### config.mk
export PLATFORM = ihp-sg13g2
export DESIGN_NAME = alu_issue_ctrl
export DESIGN_NICKNAME = d
export VERILOG_FILES = /design/src/rtl/alu_issue_ctrl_pkg.sv /design/src/rtl/alu_issue_ctrl_cond_eval.sv /design/src/rtl/alu_issue_ctrl.sv
export SDC_FILE = /design/constraint.sdc
export NUM_CORES = 1
export LEC_CHECK = 0
export BUFFER_PORTS_ARGS = -buffer_cell sg13g2_buf_4
export CAP_MARGIN = 40
export CORE_UTILIZATION = 45
export DETAILED_ROUTE_END_ITERATION = 8
export PLACE_DENSITY = 0.71
export SYNTH_ARGS = -nofsm -noshare
export SYNTH_HDL_FRONTEND = slang
export SYNTH_SLANG_ARGS = --single-unit
### constraint.sdc
create_clock -name CLOCK_50 -period 1.7 [get_ports CLOCK_50]
set_input_delay 0.17 -clock CLOCK_50 [delete_from_list [all_inputs] [get_ports CLOCK_50]]
set_output_delay 0.17 -clock CLOCK_50 [all_outputs]
set_load 0.005 [all_outputs]
### src/rtl/alu_issue_ctrl_pkg.sv
// rtl/alu_issue_ctrl_pkg.sv - shared types and helpers for the ALU issue controller
package alu_issue_ctrl_pkg;

  typedef enum logic [4:0] {
    CMD_AND = 5'b00000,
    CMD_EOR = 5'b00001,
    CMD_SUB = 5'b00010,
    CMD_RSB = 5'b00011,
    CMD_ADD = 5'b00100,
    CMD_ADC = 5'b00101,
    CMD_SBC = 5'b00110,
    CMD_RSC = 5'b00111,
    CMD_TST = 5'b01000,
    CMD_TEQ = 5'b01001,
    CMD_CMP = 5'b01010,
    CMD_CMN = 5'b01011,
    CMD_ORR = 5'b01100,
    CMD_MOV = 5'b01101,
    CMD_BIC = 5'b01110,
    CMD_MVN = 5'b01111,
    CMD_MUL = 5'b10000
  } alu_cmd_e;

  typedef enum logic [3:0] {
    COND_EQ = 4'b0000,
    COND_NE = 4'b0001,
    COND_CS = 4'b0010,
    COND_CC = 4'b0011,
    COND_MI = 4'b0100,
    COND_PL = 4'b0101,
    COND_VS = 4'b0110,
    COND_VC = 4'b0111,
    COND_HI = 4'b1000,
    COND_LS = 4'b1001,
    COND_GE = 4'b1010,
    COND_LT = 4'b1011,
    COND_GT = 4'b1100,
    COND_LE = 4'b1101,
    COND_AL = 4'b1110,
    COND_NV = 4'b1111
  } cond_e;

  typedef enum logic [1:0] {
    ST_IDLE = 2'd0,
    ST_EXEC = 2'd1,
    ST_WAIT = 2'd2,
    ST_WB   = 2'd3
  } ctrl_state_e;

  // TST/TEQ/CMP/CMN occupy 01000..01011: always set flags, never write back
  function automatic logic is_compare(input logic [4:0] cmd);
    return cmd[4:2] == 3'b010;
  endfunction

  function automatic logic is_mul(input logic [4:0] cmd);
    return cmd == CMD_MUL;
  endfunction

endpackage

### src/rtl/alu_issue_ctrl_cond_eval.sv
// rtl/alu_issue_ctrl_cond_eval.sv - condition code evaluation against NZCV
module alu_issue_ctrl_cond_eval
  import alu_issue_ctrl_pkg::*;
(
  input  logic [3:0] cond_i,
  input  logic [3:0] nzcv_i,
  output logic       pass_o
);

  logic n, z, c, v;
  assign n = nzcv_i[3];
  assign z = nzcv_i[2];
  assign c = nzcv_i[1];
  assign v = nzcv_i[0];

  // ARM condition table; NV never executes
  always_comb begin
    pass_o = 1'b0;
    case (cond_e'(cond_i))
      COND_EQ: pass_o = z;
      COND_NE: pass_o = !z;
      COND_CS: pass_o = c;
      COND_CC: pass_o = !c;
      COND_MI: pass_o = n;
      COND_PL: pass_o = !n;
      COND_VS: pass_o = v;
      COND_VC: pass_o = !v;
      COND_HI: pass_o = c && !z;
      COND_LS: pass_o = !c || z;
      COND_GE: pass_o = (n == v);
      COND_LT: pass_o = (n != v);
      COND_GT: pass_o = !z && (n == v);
      COND_LE: pass_o = z || (n != v);
      COND_AL: pass_o = 1'b1;
      default: pass_o = 1'b0;
    endcase
  end

endmodule

### src/rtl/alu_issue_ctrl.sv
// rtl/alu_issue_ctrl.sv - serial issue of one op at a time onto the registered ALU
module alu_issue_ctrl
  import alu_issue_ctrl_pkg::*;
#(
  parameter int ALU_LAT   = 1,
  parameter int MUL_EXTRA = 2
) (
  input  logic        CLOCK_50,
  input  logic        RESET_N,
  input  logic        req_valid,
  output logic        req_ready,
  input  logic [3:0]  req_cond,
  input  logic [4:0]  req_cmd,
  input  logic        req_set_flags,
  input  logic [3:0]  req_rd,
  input  logic [31:0] req_op1,
  input  logic [31:0] req_op2,
  input  logic        req_shift_carry,
  input  logic        req_was_shifted,
  output logic [4:0]  alu_cmd,
  output logic [31:0] alu_src1,
  output logic [31:0] alu_src2,
  output logic        alu_shift_carry,
  output logic        alu_was_shifted,
  output logic [3:0]  alu_flags,
  input  logic [31:0] alu_result,
  input  logic [3:0]  alu_nzcv,
  output logic        wb_valid,
  input  logic        wb_ready,
  output logic [3:0]  wb_rd,
  output logic [31:0] wb_data,
  output logic [3:0]  flags,
  output logic        retire
);

  localparam int CNT_MAX = ALU_LAT - 1 + MUL_EXTRA;
  localparam int CNT_W   = (CNT_MAX < 1) ? 1 : $clog2(CNT_MAX + 1);

  ctrl_state_e state_q, state_d;
  logic [4:0]  cmd_q, cmd_d;
  logic [31:0] src1_q, src1_d, src2_q, src2_d;
  logic        sc_q, sc_d, ws_q, ws_d;
  logic        setf_q, setf_d;
  logic [3:0]  rd_q, rd_d;
  logic [CNT_W-1:0] cnt_q, cnt_d;
  logic [3:0]  flags_q, flags_d;
  logic        wb_valid_q, wb_valid_d;
  logic [3:0]  wb_rd_q, wb_rd_d;
  logic [31:0] wb_data_q, wb_data_d;
  logic        retire_q, retire_d;
  logic        cond_pass;

  alu_issue_ctrl_cond_eval u_cond_eval (
    .cond_i (req_cond),
    .nzcv_i (flags_q),
    .pass_o (cond_pass)
  );

  // State and datapath registers; reset discards any op in flight
  always_ff @(posedge CLOCK_50) begin
    if (!RESET_N) begin
      state_q    <= ST_IDLE;
      cmd_q      <= CMD_MOV;
      src1_q     <= '0;
      src2_q     <= '0;
      sc_q       <= 1'b0;
      ws_q       <= 1'b0;
      setf_q     <= 1'b0;
      rd_q       <= '0;
      cnt_q      <= '0;
      flags_q    <= '0;
      wb_valid_q <= 1'b0;
      wb_rd_q    <= '0;
      wb_data_q  <= '0;
      retire_q   <= 1'b0;
    end else begin
      state_q    <= state_d;
      cmd_q      <= cmd_d;
      src1_q     <= src1_d;
      src2_q     <= src2_d;
      sc_q       <= sc_d;
      ws_q       <= ws_d;
      setf_q     <= setf_d;
      rd_q       <= rd_d;
      cnt_q      <= cnt_d;
      flags_q    <= flags_d;
      wb_valid_q <= wb_valid_d;
      wb_rd_q    <= wb_rd_d;
      wb_data_q  <= wb_data_d;
      retire_q   <= retire_d;
    end
  end

  // Next-state: condition-failed ops never leave IDLE
  always_comb begin
    state_d = state_q;
    case (state_q)
      ST_IDLE: if (req_valid && cond_pass) state_d = ST_EXEC;
      ST_EXEC: state_d = ST_WAIT;
      ST_WAIT: if (cnt_q == '0) state_d = is_compare(cmd_q) ? ST_IDLE : ST_WB;
      ST_WB:   if (wb_ready) state_d = ST_IDLE;
      default: state_d = ST_IDLE;
    endcase
  end

  // Datapath next values: latch on accept, count ALU latency, commit flags/writeback
  always_comb begin
    cmd_d      = cmd_q;
    src1_d     = src1_q;
    src2_d     = src2_q;
    sc_d       = sc_q;
    ws_d       = ws_q;
    setf_d     = setf_q;
    rd_d       = rd_q;
    cnt_d      = cnt_q;
    flags_d    = flags_q;
    wb_valid_d = wb_valid_q;
    wb_rd_d    = wb_rd_q;
    wb_data_d  = wb_data_q;
    retire_d   = 1'b0;
    case (state_q)
      ST_IDLE: begin
        if (req_valid) begin
          if (cond_pass) begin
            cmd_d  = req_cmd;
            src1_d = req_op1;
            src2_d = req_op2;
            sc_d   = req_shift_carry;
            ws_d   = req_was_shifted;
            setf_d = req_set_flags;
            rd_d   = req_rd;
          end else begin
            retire_d = 1'b1;
          end
        end
      end
      ST_EXEC: begin
        if (is_mul(cmd_q)) cnt_d = CNT_W'(ALU_LAT - 1 + MUL_EXTRA);
        else               cnt_d = CNT_W'(ALU_LAT - 1);
      end
      ST_WAIT: begin
        if (cnt_q != '0) begin
          cnt_d = cnt_q - 1'b1;
        end else begin
          if (setf_q || is_compare(cmd_q)) flags_d = alu_nzcv;
          if (is_compare(cmd_q)) begin
            retire_d = 1'b1;
          end else begin
            wb_valid_d = 1'b1;
            wb_rd_d    = rd_q;
            wb_data_d  = alu_result;
          end
        end
      end
      ST_WB: begin
        if (wb_ready) begin
          wb_valid_d = 1'b0;
          retire_d   = 1'b1;
        end
      end
      default: ;
    endcase
  end

  assign req_ready       = (state_q == ST_IDLE);
  assign alu_cmd         = cmd_q;
  assign alu_src1        = src1_q;
  assign alu_src2        = src2_q;
  assign alu_shift_carry = sc_q;
  assign alu_was_shifted = ws_q;
  assign alu_flags       = flags_q;
  assign flags           = flags_q;
  assign wb_valid        = wb_valid_q;
  assign wb_rd           = wb_rd_q;
  assign wb_data         = wb_data_q;
  assign retire          = retire_q;

endmodule

Word level (Yosys, flattened, before mapping)
Index checks and enable logic that the tools add are counted.

word-level totals
  word-level logic and storage cells = 85
  register bits after elaboration = 122
  input port bits = 120

cells by class
  add/subtract/negate cells = 1
  multiplexer cells = 19
  reductions and logical operators = 22
  equal/unequal tests = 27
  bitwise gates (word level) = 2

operator list
  kind                                                   number
  equality test 4 bit, second input constant             7
  equality test 4 x 3 -> 1 bit, second input constant    4
  case mux 1 bit (15 select lines)                       1
  two-way mux 2 bit                                      6
  AND reduction 3 bit                                    4
  inequality test 2 bit, second input constant           5
  equality test 4 x 2 -> 1 bit, second input constant    2
  two-way mux 1 bit                                      8
  case mux 2 bit (4 select lines)                        1
  nonzero test 2 bit                                     3
  equality test 5 bit, second input constant             1
  equality test 2 bit, second input constant             2
  equality test 4 x 1 -> 1 bit, second input constant    1
  logical NOT 1 bit                                      4
  logical NOT 2 bit                                      2
  logical NOT 4 bit                                      1
  case mux 2 bit (2 select lines)                        1
  AND reduction 4 bit                                    1
  equality test 3 x 2 -> 1 bit, second input constant    1
  logical AND 1 bit                                      3
  logical OR 1 bit                                       3
  case mux 1 bit (3 select lines)                        1
  equality test 2 x 1 -> 1 bit, second input constant    1
  inequality test 2 x 1 -> 1 bit, second input constant  1
  other kinds (6)                                        7

Longest topological paths before layout
Gate-level depths: netlist (run 1).

  depth after elaboration = 6
  depth in mapped cells = 10
  gate-level depth less buffers = 6

Modules after synthesis
From an unflattened synthesis (run 1), not the netlist that was laid out.

unflattened totals
  cells, all modules = 577
  area total of the unflattened synthesis = 10126.2 um2

by module, submodules not included
  module                    cells each  area an instance (um2)  instances
  alu_issue_ctrl            563         9988.3                  1
  alu_issue_ctrl_cond_eval  14          137.9                   1

Worst setup path before layout (run 1)
OpenSTA, ideal clock, no wires.

  path kind = flip-flop to flip-flop
  start point = register flags_q[3], in the netlist alu_flags[3]
  end point = register cmd_q[4], in the netlist alu_cmd[4]
  setup time = 0.118 ns
  arrival = 1.192 ns
  cell stages (with the launch flop) = 10
  path buffers = 3
  period minus slack after synthesis = 1.310 ns
  slack = 0.390 ns
  cells stage by stage = dfrbpq_1 > xor2_1 > or3_1 > a21o_1 > nand4_1 > nor2b_1 > buf_4 > buf_16 > buf_16 > mux2_1

on the way
  word-level cells in the longest chain between the ends = 4
  elaborated cells on any way between the ends = 7
  classes of those cells = eq/ne: 2; mux: 1; reduce/logical: 4

ends and longest elaborated chain
  what                                                                 line                                                            source
  start: declaration                                                   alu_issue_ctrl.sv:46                                            logic [3:0] flags_q, flags_d;
  start signal: assignment                                             alu_issue_ctrl.sv:86                                            flags_q <= flags_d;
  inequality test 1 bit / equality test 1 bit (equally long branches)  -
  logical OR 1 bit / logical AND 1 bit (equally long branches)         alu_issue_ctrl_cond_eval.sv:33, alu_issue_ctrl_cond_eval.sv:32
  case mux 1 bit (15 select lines) *                                   alu_issue_ctrl_cond_eval.sv:19                                  case (cond_e'(cond_i))
  AND reduction 3 bit (no source line) *                               -
  end signal: assignment                                               alu_issue_ctrl.sv:78                                            cmd_q <= cmd_d;
  end: declaration                                                     alu_issue_ctrl.sv:40                                            logic [4:0] cmd_q, cmd_d;

Every way passes the cells marked *; elsewhere a longest branch is shown, timed or not.
A chain may end at the register's enable or synchronous reset.

Final worst setup path (run 1)
  start point = register flags_q[3], in the netlist alu_flags[3]
  end point = register src1_q[23], in the netlist alu_src1[23]

on the way
  word-level cells in the longest chain between the ends = 4
  elaborated cells on any way between the ends = 7
  classes of those cells = eq/ne: 2; mux: 1; reduce/logical: 4

ends and longest elaborated chain
  what                                                                 line                                                            source
  inequality test 1 bit / equality test 1 bit (equally long branches)  -
  logical OR 1 bit / logical AND 1 bit (equally long branches)         alu_issue_ctrl_cond_eval.sv:33, alu_issue_ctrl_cond_eval.sv:32
  case mux 1 bit (15 select lines) *                                   alu_issue_ctrl_cond_eval.sv:19
  AND reduction 3 bit (no source line) *                               -
  end signal: assignment                                               alu_issue_ctrl.sv:79                                            src1_q <= src1_d;
  end: declaration                                                     alu_issue_ctrl.sv:41                                            logic [31:0] src1_q, src1_d, src2_q, src2_d;

Marked as above.

==> impl_metrics.toml, run 1 <==
[sta]
whs_ns = 0.06135
max_freq_mhz = 646.8
fin_setup_tns_ns = 0
relSlewSlack = 0.8614
slew_violations = 0
setup_viol = 0
skew_ns = 0.005727
hold_viol_final = 0
finalCriticalPeriod_ns = 1.546
finalCritPeriodShare = 0.9094
rsz0062_at_grt = "no"
drv_fanout = 1
worstMarginPinSlew_ns = 0.3476

[routing]
antenna_left = 0
firstDrtPassIters = 4
first_iter_violations = 249
wl_metal4_um = 433
drc = 0
vias_per_cell = 4.966
vias = 5214
routedWlPerCell_um = 25.11
dr_wl_metal3_mm = 11.15
wl_metal2_mm = 14.78
totalWireLength_mm = 26.37

[worst_setup_path]
arrival_ns = 1.79
start_kind = "flip-flop"
cp-end-kind = "flip-flop"
path_cells = "xor2_1, or3_1, nand4_1, nand4_1, nor2b_2, buf_4, buf_4, mux2_1"
critPathSlowestCell = "nor2b_2"
cp_top_family = "simple AND/OR/NAND/NOR gates"
max_stage_delay_ns = 0.22
crit_type = "reg2reg"
cp.depth = 8
worstPathRequired_ns = 1.94
rr_worst_depth = 8
rr_endpoint = "alu_src1[23]"
reg2reg_setup_slack_ns = 0.15
path_buf_inv = 2
r2r_start = "alu_flags[3]"
crit_fanout = 8

[outcome]
outcome = "finished, violations left"
violations = "fanout limit"

[clock_tree]
cts.clk_slew.worst_paths_ns = 0.02
postCtsSetupRepairBufs = 0
cts_num_sinks = 122
clk_latency_ns = 0.37
htreeDepth = 5
cts_buffer_depth = 3
clock-root-buffer = "buf_8"
cts_buffers = 49
cts_tree = "built"

[cells_and_area]
drive_above_1_share = 0.2933
layout_common_cells = "buf_4 (243), and2_1 (150), dfrbpq_1 (122), tiehi (122), mux2_1 (78)"
layout.nets = 1166
antenna_cells = 0
final_common_cell = "buf_4"
final.fill_count = 999
syn2layout_area_growth_pct = 59.13

[global_routing]
grt_pass1_vias = 5620
antenna_found_initial = 0
grt_max_degree = 17
grt_usage = 0.09775
grt_pass1_wl_mm = 40.13
grt_overflow = 0

[synthesis]
yosysTopAreaCellShare = 0.5465
yosysWarnings = 1
synth_top_area_cell = "dfrbpq_1"
synth_area_leaders = "dfrbpq_1 (55%), mux2_1 (13%), and2_1 (12%)"
synth_area_um2 = 10940
ys_seq_area_frac = 0.5465
synthCells = 580
syn_area_per_cell_um2 = 18.85
synth_seq_cells = 122
ys_types = 27
synthFlopType = "dfrbpq_1"

[die]
start_util = 0.4650
dieArea_um2 = 36440
io_pins = 238
coreArea_um2 = 23510
die_x_um = 190.9
die_y_um = 190.9
nWellTaps = 0
rows = 40

[power_and_ir_drop]
share_comb_of_total_power = 0.129
swShare = 0.1738
ir_worst_vdd_mv = 19.28
power_frac_clock = 0.412
p_seq_frac = 0.458
power.density_nw_per_um2 = 541.2
p_int_mw = 7.781
p_sw_mw = 1.637
leakagePower_nw = 551.5

[hold_path]
min-delay-start = "req_op2[11]"
hold_depth = 3
hold_class = "in2reg"
hold_end = "alu_src2[11]"

[placement]
gp_congestion = 0.5865
io_buffers = 237
place_hpwl_mm = 20.57

[job]
max_cap_viol_count = 0
-- final cells by class --
type | count | area (µm²) | share of cell area
clock buffer | 49 | 1504 | 0.08644
timing repair buffer | 341 | 4629 | 0.2660
inverter | 3 | 16.33 | 0.0009384
multi-input combinational | 407 | 4358 | 0.2504
tie | 122 | 885.4 | 0.05088
sequential | 122 | 5977 | 0.3434
clock inverter | 6 | 32.66 | 0.001877
-- registers in the layout, summed over array words and instances (netlist names) --
| name | count |
|---|---|
| alu_was_shifted | 1 |
| alu_src1 | 32 |
| cnt_q | 2 |
| alu_cmd | 5 |
| retire | 1 |
| state_q | 2 |
| wb_valid | 1 |
| alu_flags | 4 |
| wb_rd | 4 |
| alu_shift_carry | 1 |
| setf_q | 1 |
| alu_src2 | 32 |
| rd_q | 4 |
| wb_data | 32 |
-- metrics by stage --
stage	cells	setup slack, ns	util	cell area, µm²	power (mW)
after floorplan	701	0.3901	-	11810	4.960
after detailed placement	958	0.006492	0.6487	15250	5.499
final	1050	0.1540	0.7400	17400	9.418
after global placement	957	0.07807	0.6484	15250	5.468
after global routing	1050	0.04299	0.7400	17400	9.724
after CTS	1050	0.08960	0.7399	17400	9.447
-- per-layer routing --
layer	track usage	part of all wire	vias to the layer above
Metal1	-	-	2799
Metal2	0.2563	0.56	2332
Metal3	0.1466	0.42	83
Metal4	0	0.016	0
Metal5	0	0	-
-- cell families after synthesis --
| logic type | after synthesis | synth area share |
|---|---|---|
| other cells | 1 | 0.0006637 |
| buf+inv | 50 | 0.05492 |
| mux | 78 | 0.1294 |
| flops | 122 | 0.5465 |
| xor+xnor | 4 | 0.005309 |
| compound gates | 53 | 0.04512 |
| simple gates | 272 | 0.2180 |
-- worst max path at each step --
stage                 start            to
2_1_floorplan  alu_flags[3]    alu_cmd[4]
3_5_place_dp   alu_flags[3]  alu_src1[23]
4_1_cts          state_q[1]      wb_rd[1]
3_3_place_gp   alu_flags[3]  alu_src1[25]
5_1_grt        alu_flags[3]  alu_src1[23]
6_report       alu_flags[3]  alu_src1[23]
-- power groups by stage --
stage               combinational (mW)  clock [mW]  sequential (mW)
finish                            1.22        3.88             4.32
global route                      1.32        4.07             4.34
CTS                               1.21        3.91             4.32
detailed placement                1.15           0             4.35
global placement                  1.13           0             4.34
floorplan                        0.647           0             4.31
-- repair_timing --
| action | 4_1_cts | 5_1_grt |
|---|---|---|
| endpoints found under the hold margin | 37 | 0 |
| gates resized for setup | 1 | 1 |
| endpoints found under the setup margin | 8 | 4 |
| cloned | 0 | 0 |
| hold buffers | 37 | 0 |
-- worst register-to-register path, delay by kind of cell (launching register included) --
family,cells,stage delay (ns)
buffers and inverters,2,0.32
and+or+nand+nor,4,0.57
muxes,1,0.17
xor gates and xnor gates,1,0.16
DFF,1,0.21
-- synthesized netlist by cell type (all sizes together) (3+ instances only) --
cell type and count:
nor2 8, and2 150, a21oi 43, nand2 47, buf 47, nor3 6
dfrbpq 122, nand2b 49, o21ai 6, mux2 78, inv 3, nor2b 5
Power figures use the tool's default switching activity.
==> inputs of run 2 (changes only) <==
--- a/config.mk
+++ b/config.mk
@@ -5,9 +5,10 @@
 export SDC_FILE = /design/constraint.sdc
 export NUM_CORES = 1
 export LEC_CHECK = 0
-export BUFFER_PORTS_ARGS = -buffer_cell sg13g2_buf_4
+export BUFFER_PORTS_ARGS = -buffer_cell sg13g2_buf_2
 export CAP_MARGIN = 40
 export CORE_UTILIZATION = 45
+export CTS_CLUSTER_SIZE = 8
 export DETAILED_ROUTE_END_ITERATION = 8
 export PLACE_DENSITY = 0.71
 export SYNTH_ARGS = -nofsm -noshare
==> run 2 against run 1 <==
The run still ends with fanout limit unresolved. Wire length down 6.1%. Worst hold slack worse by 0.016 ns. Sequential share of layout area up 2.9 points. Cell area down 7.9%. Sequential cell count unchanged. Critical path depth up 1. Via count down 3.9%. Clock power about the same. Critical endpoint is now alu_src1[3]. Largest cell class unchanged.
==> impl_metrics.toml, run 2 (synthesis results as in run 1) <==
[global_routing]
grt_max_degree = 17
grtUsagemetal2 = 0.2272
grt_overflow = 0
grt_pass1_wl_mm = 37.39
grt_pass1_vias = 5469
metal3_usage = 0.1440
grt_usage = 0.09117
grt_util_metal4 = 0.002444
antenna_found_initial = 0
busiest_layer = "Metal2"

[worst_setup_path]
crit_fanout = 8
crit_type = "reg2reg"
path_cells = "xor2_1, or3_1, a21o_1, nand4_1, nor2b_2, buf_4, buf_2, buf_2, mux2_1"
max_stage_delay_ns = 0.23
start_kind = "flip-flop"
critPathSlowestCell = "dfrbpq_1"
arrival_ns = 1.83
worstPathRequired_ns = 1.94
reg2reg_setup_slack_ns = 0.12
cpMostUsedCell = "buf_2"
cp-end-kind = "flip-flop"

[placement]
io_buffers = 237
place_hpwl_mm = 18.59
gp_congestion = 0.5738

[cells_and_area]
area.sequential_um2 = 5977
final.fill_count = 1109
multi_input_area_um2 = 4355
final_common_cell = "buf_2"
layout.nets = 1166
syn2layout_area_growth_pct = 46.62
layout_common_cells = "buf_2 (242), and2_1 (150), dfrbpq_1 (122), tiehi (122), mux2_1 (78)"
antenna_cells = 0
drive_above_1_share = 0.2800

[die]
start_util = 0.4650
io_pins = 238
coreArea_um2 = 23510
dieArea_um2 = 36440
die_y_um = 190.9
nWellTaps = 0
die_x_um = 190.9
rows = 40

[sta]
max_freq_mhz = 632.2
hold_viol_final = 0
whs_ns = 0.04521
fin_setup_tns_ns = 0
drv_fanout = 1
skew_ns = 0.004085
worstMarginPinSlew_ns = 0.3257
slew_violations = 0
finalCritPeriodShare = 0.9305
rsz0062_at_grt = "no"
relSlewSlack = 0.8701
finalCriticalPeriod_ns = 1.582
setup_viol = 0

[routing]
vias = 5012
vias_per_cell = 4.773
routedWlPerCell_um = 23.57
drc = 0
first_iter_violations = 215
firstDrtPassIters = 4
totalWireLength_mm = 24.75
antenna_left = 0

[job]
max_cap_viol_count = 0

[clock_tree]
cts.clk_slew.worst_paths_ns = 0.02
htreeDepth = 5
cts_tree = "built"
cts_num_sinks = 122
postCtsSetupRepairBufs = 0
cts_buffers = 49
clock-root-buffer = "buf_8"
clk_latency_ns = 0.37
cts_buffer_depth = 3

[power_and_ir_drop]
ir_worst_vdd_mv = 15.96
power.density_nw_per_um2 = 575.1
leakagePower_nw = 595.8
p_sw_mw = 1.614
power_frac_clock = 0.421
p_int_mw = 7.606
swShare = 0.1751
p_seq_frac = 0.467
share_comb_of_total_power = 0.111

[outcome]
violations = "fanout limit"
outcome = "finished, violations left"

[hold_path]
hold_class = "in2reg"
==> run 2: critical path, delay by kind of cell (launching register included) <==
family	cells	cell delay (ns)
AND/OR/NAND/NOR	3	0.48
XOR/XNOR	1	0.16
AO/OA/AOI/OAI	1	0.11
buffers and inverters	3	0.31
flip-flops	1	0.23
multiplexers	1	0.16
==> run 2: layout make-up <==
| cell class | count | share of cell area |
|---|---|---|
| clock inverters | 6 | 0.002037 |
| inverters | 3 | 0.001018 |
| flip-flops and latches | 122 | 0.3727 |
| tie cells | 122 | 0.05522 |
| clock buffers | 49 | 0.09381 |
| repair buffers | 341 | 0.2036 |
| multi-input cells | 407 | 0.2716 |
==> run 2: what timing repair did <==
item / CTS / global route
endpoints found under the setup margin: 2 / 31
pin swaps: 0 / 1
gates resized for setup: 1 / 2
endpoints found under the hold margin: 37 / 0
cloned: 0 / 0
hold buffers: 37 / 0
==> run 2: layer usage <==
metal | routed length (µm) | vias to the layer above
Metal4 | 400 | 0
Metal2 | 13600 | 2151
Metal5 | 0 | -
Metal3 | 10740 | 62
Metal1 | - | 2799
==> run 2: final timing paths <==
kind | end | cells past startpoint | start
min reg2reg | wb_rd[3] | 2 | rd_q[3]
min | state_q[0] | 4 | wb_ready
max reg2reg | alu_src1[3] | 9 | alu_flags[3]
max | alu_src1[3] | 9 | alu_flags[3]
==> run 2: power groups by stage <==
| stage | logic, mW | registers [mW] | clock network, mW |
|---|---|---|---|
| after global routing | 1.13 | 4.33 | 4.08 |
| after detailed placement | 0.962 | 4.34 | 0 |
| after global placement | 0.952 | 4.33 | 0 |
| after CTS | 1.02 | 4.31 | 3.93 |
| final | 1.03 | 4.31 | 3.89 |
| after floorplan | 0.647 | 4.31 | 0 |
==> run 2: per-stage QoR <==
step / utilization / setup WS, ns / cells / area (µm²) / power (mW)
detailed placement: 0.5905 / 0.01717 / 958 / 13890 / 5.297
global route: 0.6819 / 0.004335 / 1050 / 16030 / 9.537
CTS: 0.6816 / 0.08169 / 1050 / 16030 / 9.256
floorplan: - / 0.3901 / 701 / 11810 / 4.960
finish: 0.6819 / 0.1182 / 1050 / 16030 / 9.221
global placement: 0.5902 / 0.1338 / 957 / 13880 / 5.282
==> inputs of run 3 (changes only) <==
--- a/config.mk
+++ b/config.mk
@@ -5,7 +5,7 @@
 export SDC_FILE = /design/constraint.sdc
 export NUM_CORES = 1
 export LEC_CHECK = 0
-export BUFFER_PORTS_ARGS = -buffer_cell sg13g2_buf_2
+export BUFFER_PORTS_ARGS = -buffer_cell sg13g2_buf_1
 export CAP_MARGIN = 40
 export CORE_UTILIZATION = 45
 export CTS_CLUSTER_SIZE = 8
==> run 3 against run 2 <==
Final cell count fell by 0.19%. The run still ends with fanout limit unresolved. Clock-buffer cell count did not move. Combinational power fell by 6%. Critical path depth fell by 1. Largest cell class unchanged. Power fell by 0.88%. Register-to-register slack improved by 0.05 ns. Cell area fell by 2.6%. Non-clock buffer count fell by 2. Die area did not move. Global-route usage fell by 0.12 points. Highest routed layer is now Metal5. Worst setup slack improved by 0.053 ns.
==> impl_metrics.toml, run 3 (synthesis results as in run 1) <==
[global_routing]
grt_max_degree = 17
grt_usage = 0.08996
grt_overflow = 0
grt_pass1_vias = 5397
antenna_found_initial = 0
grt_pass1_wl_mm = 37.21

[clock_tree]
cts.clk_slew.worst_paths_ns = 0.02
clock-root-buffer = "buf_8"
cts_num_sinks = 122
clk_latency_ns = 0.36
cts_buffers = 49
cts_tree = "built"
cts_buffer_depth = 3
htreeDepth = 5

[sta]
drv_fanout = 1
rsz0062_at_grt = "no"
finalCritPeriodShare = 0.8993
skew_ns = 0.004912
layout_setup_ws_ns = 0.1712
setup_viol = 0
hold_viol_final = 0
slew_violations = 0
fin_setup_tns_ns = 0
finalCriticalPeriod_ns = 1.529
relSlewSlack = 0.8709
max_freq_mhz = 654.1
worstMarginPinSlew_ns = 0.3237

[routing]
first_iter_violations = 208
vias_per_cell = 4.803
dr_wl_metal3_mm = 10.76
vias = 5034
wl_metal2_mm = 13.50
totalWireLength_mm = 24.61
wl_metal4_um = 249
drc = 0
routedWlPerCell_um = 23.48
firstDrtPassIters = 4
antenna_left = 0

[hold_path]
hold_class = "in2reg"

[die]
die_x_um = 190.9
nWellTaps = 0
start_util = 0.4650
rows = 40
coreArea_um2 = 23510
io_pins = 238
dieArea_um2 = 36440
die_y_um = 190.9

[cells_and_area]
final.fill_count = 1140
drive_above_1_share = 0.06584
area.sequential_um2 = 5977
finalNonFillerCells = 1048
layout.nets = 1164
final_common_cell = "buf_1"
antenna_cells = 0
multi_input_area_um2 = 4355
layout_common_cells = "buf_1 (284), and2_1 (150), dfrbpq_1 (122), tiehi (122), mux2_1 (78)"
syn2layout_area_growth_pct = 42.81

[placement]
io_buffers = 237
gp_congestion = 0.5920
place_hpwl_mm = 18.49
place_ws_ns = -0.01313
placedCellCount = 956

[worst_setup_path]
crit_type = "reg2reg"
cp-end-kind = "flip-flop"
start_kind = "flip-flop"
crit_fanout = 8
worstPathRequired_ns = 1.94
arrival_ns = 1.77

[power_and_ir_drop]
power_frac_clock = 0.424
p_seq_frac = 0.471
p_int_mw = 7.542
ir_worst_vdd_mv = 12.10
power.density_nw_per_um2 = 585.3
p_sw_mw = 1.598
swShare = 0.1748
share_comb_of_total_power = 0.105
leakagePower_nw = 604.7
power_mw = 9.140

[outcome]
violations = "fanout limit"
outcome = "finished, violations left"

[job]
max_cap_viol_count = 0
-- run 3: layout make-up --
class | count | share of cell area
clock inverter | 6 | 0.002091
tie | 122 | 0.05670
multi-input combinational | 407 | 0.2788
inverter | 3 | 0.001046
clock buffer | 49 | 0.09632
timing repair buffer | 339 | 0.1823
sequential | 122 | 0.3827
-- run 3: critical path: stages (launching register included) --
cell and delay (ns):
dfrbpq_1 0.22, xor2_1 0.16, or3_1 0.13, nand4_1 0.11, nand4_1 0.10, nor2b_2 0.17, buf_2 0.16, buf_2 0.17
mux2_1 0.18
-- run 3: worst paths after layout --
kind                            cells after the start           to    startpoint  slack (ns)
worst max register to register                      8  alu_src2[1]  alu_flags[0]        0.17
worst min register to register                      2     wb_rd[0]       rd_q[0]        0.29
worst max-delay path                                8  alu_src2[1]  alu_flags[0]        0.17
worst min-delay path                                3   state_q[0]     req_valid        0.02
-- run 3: power groups by stage --
stage | clock [mW] | sequential, mW | combinational, mW
after floorplan | 0 | 4.31 | 0.647
after global placement | 0 | 4.33 | 0.887
after detailed placement | 0 | 4.33 | 0.899
after CTS | 3.93 | 4.31 | 0.956
after global routing | 4.07 | 4.32 | 1.06
final | 3.87 | 4.30 | 0.964
-- run 3: per-stage QoR --
step / util / area, µm² / hold slack (ns)
after floorplan: - / 11810 / 0.2702
after global placement: 0.5731 / 13480 / 0.2839
final: 0.6641 / 15620 / 0.01646
after detailed placement: 0.5731 / 13480 / 0.2899
after global routing: 0.6641 / 15620 / 0.01606
after CTS: 0.6636 / 15600 / 0.005352
-- run 3: timing repair --
item,in CTS,in global routing
setup endpoints to repair,8,23
gates resized for setup,1,3
gates cloned,0,0
hold endpoints to repair,36,0
hold buffers,36,0
setup buffers,0,1
-- run 3: layer usage --
layer,global-route usage,vias to the layer above,share of wire
Metal1,-,2794,-
Metal2,0.2260,2171,0.55
Metal3,0.1426,61,0.44
Metal4,0,8,0.010
Metal5,0,-,0.0038
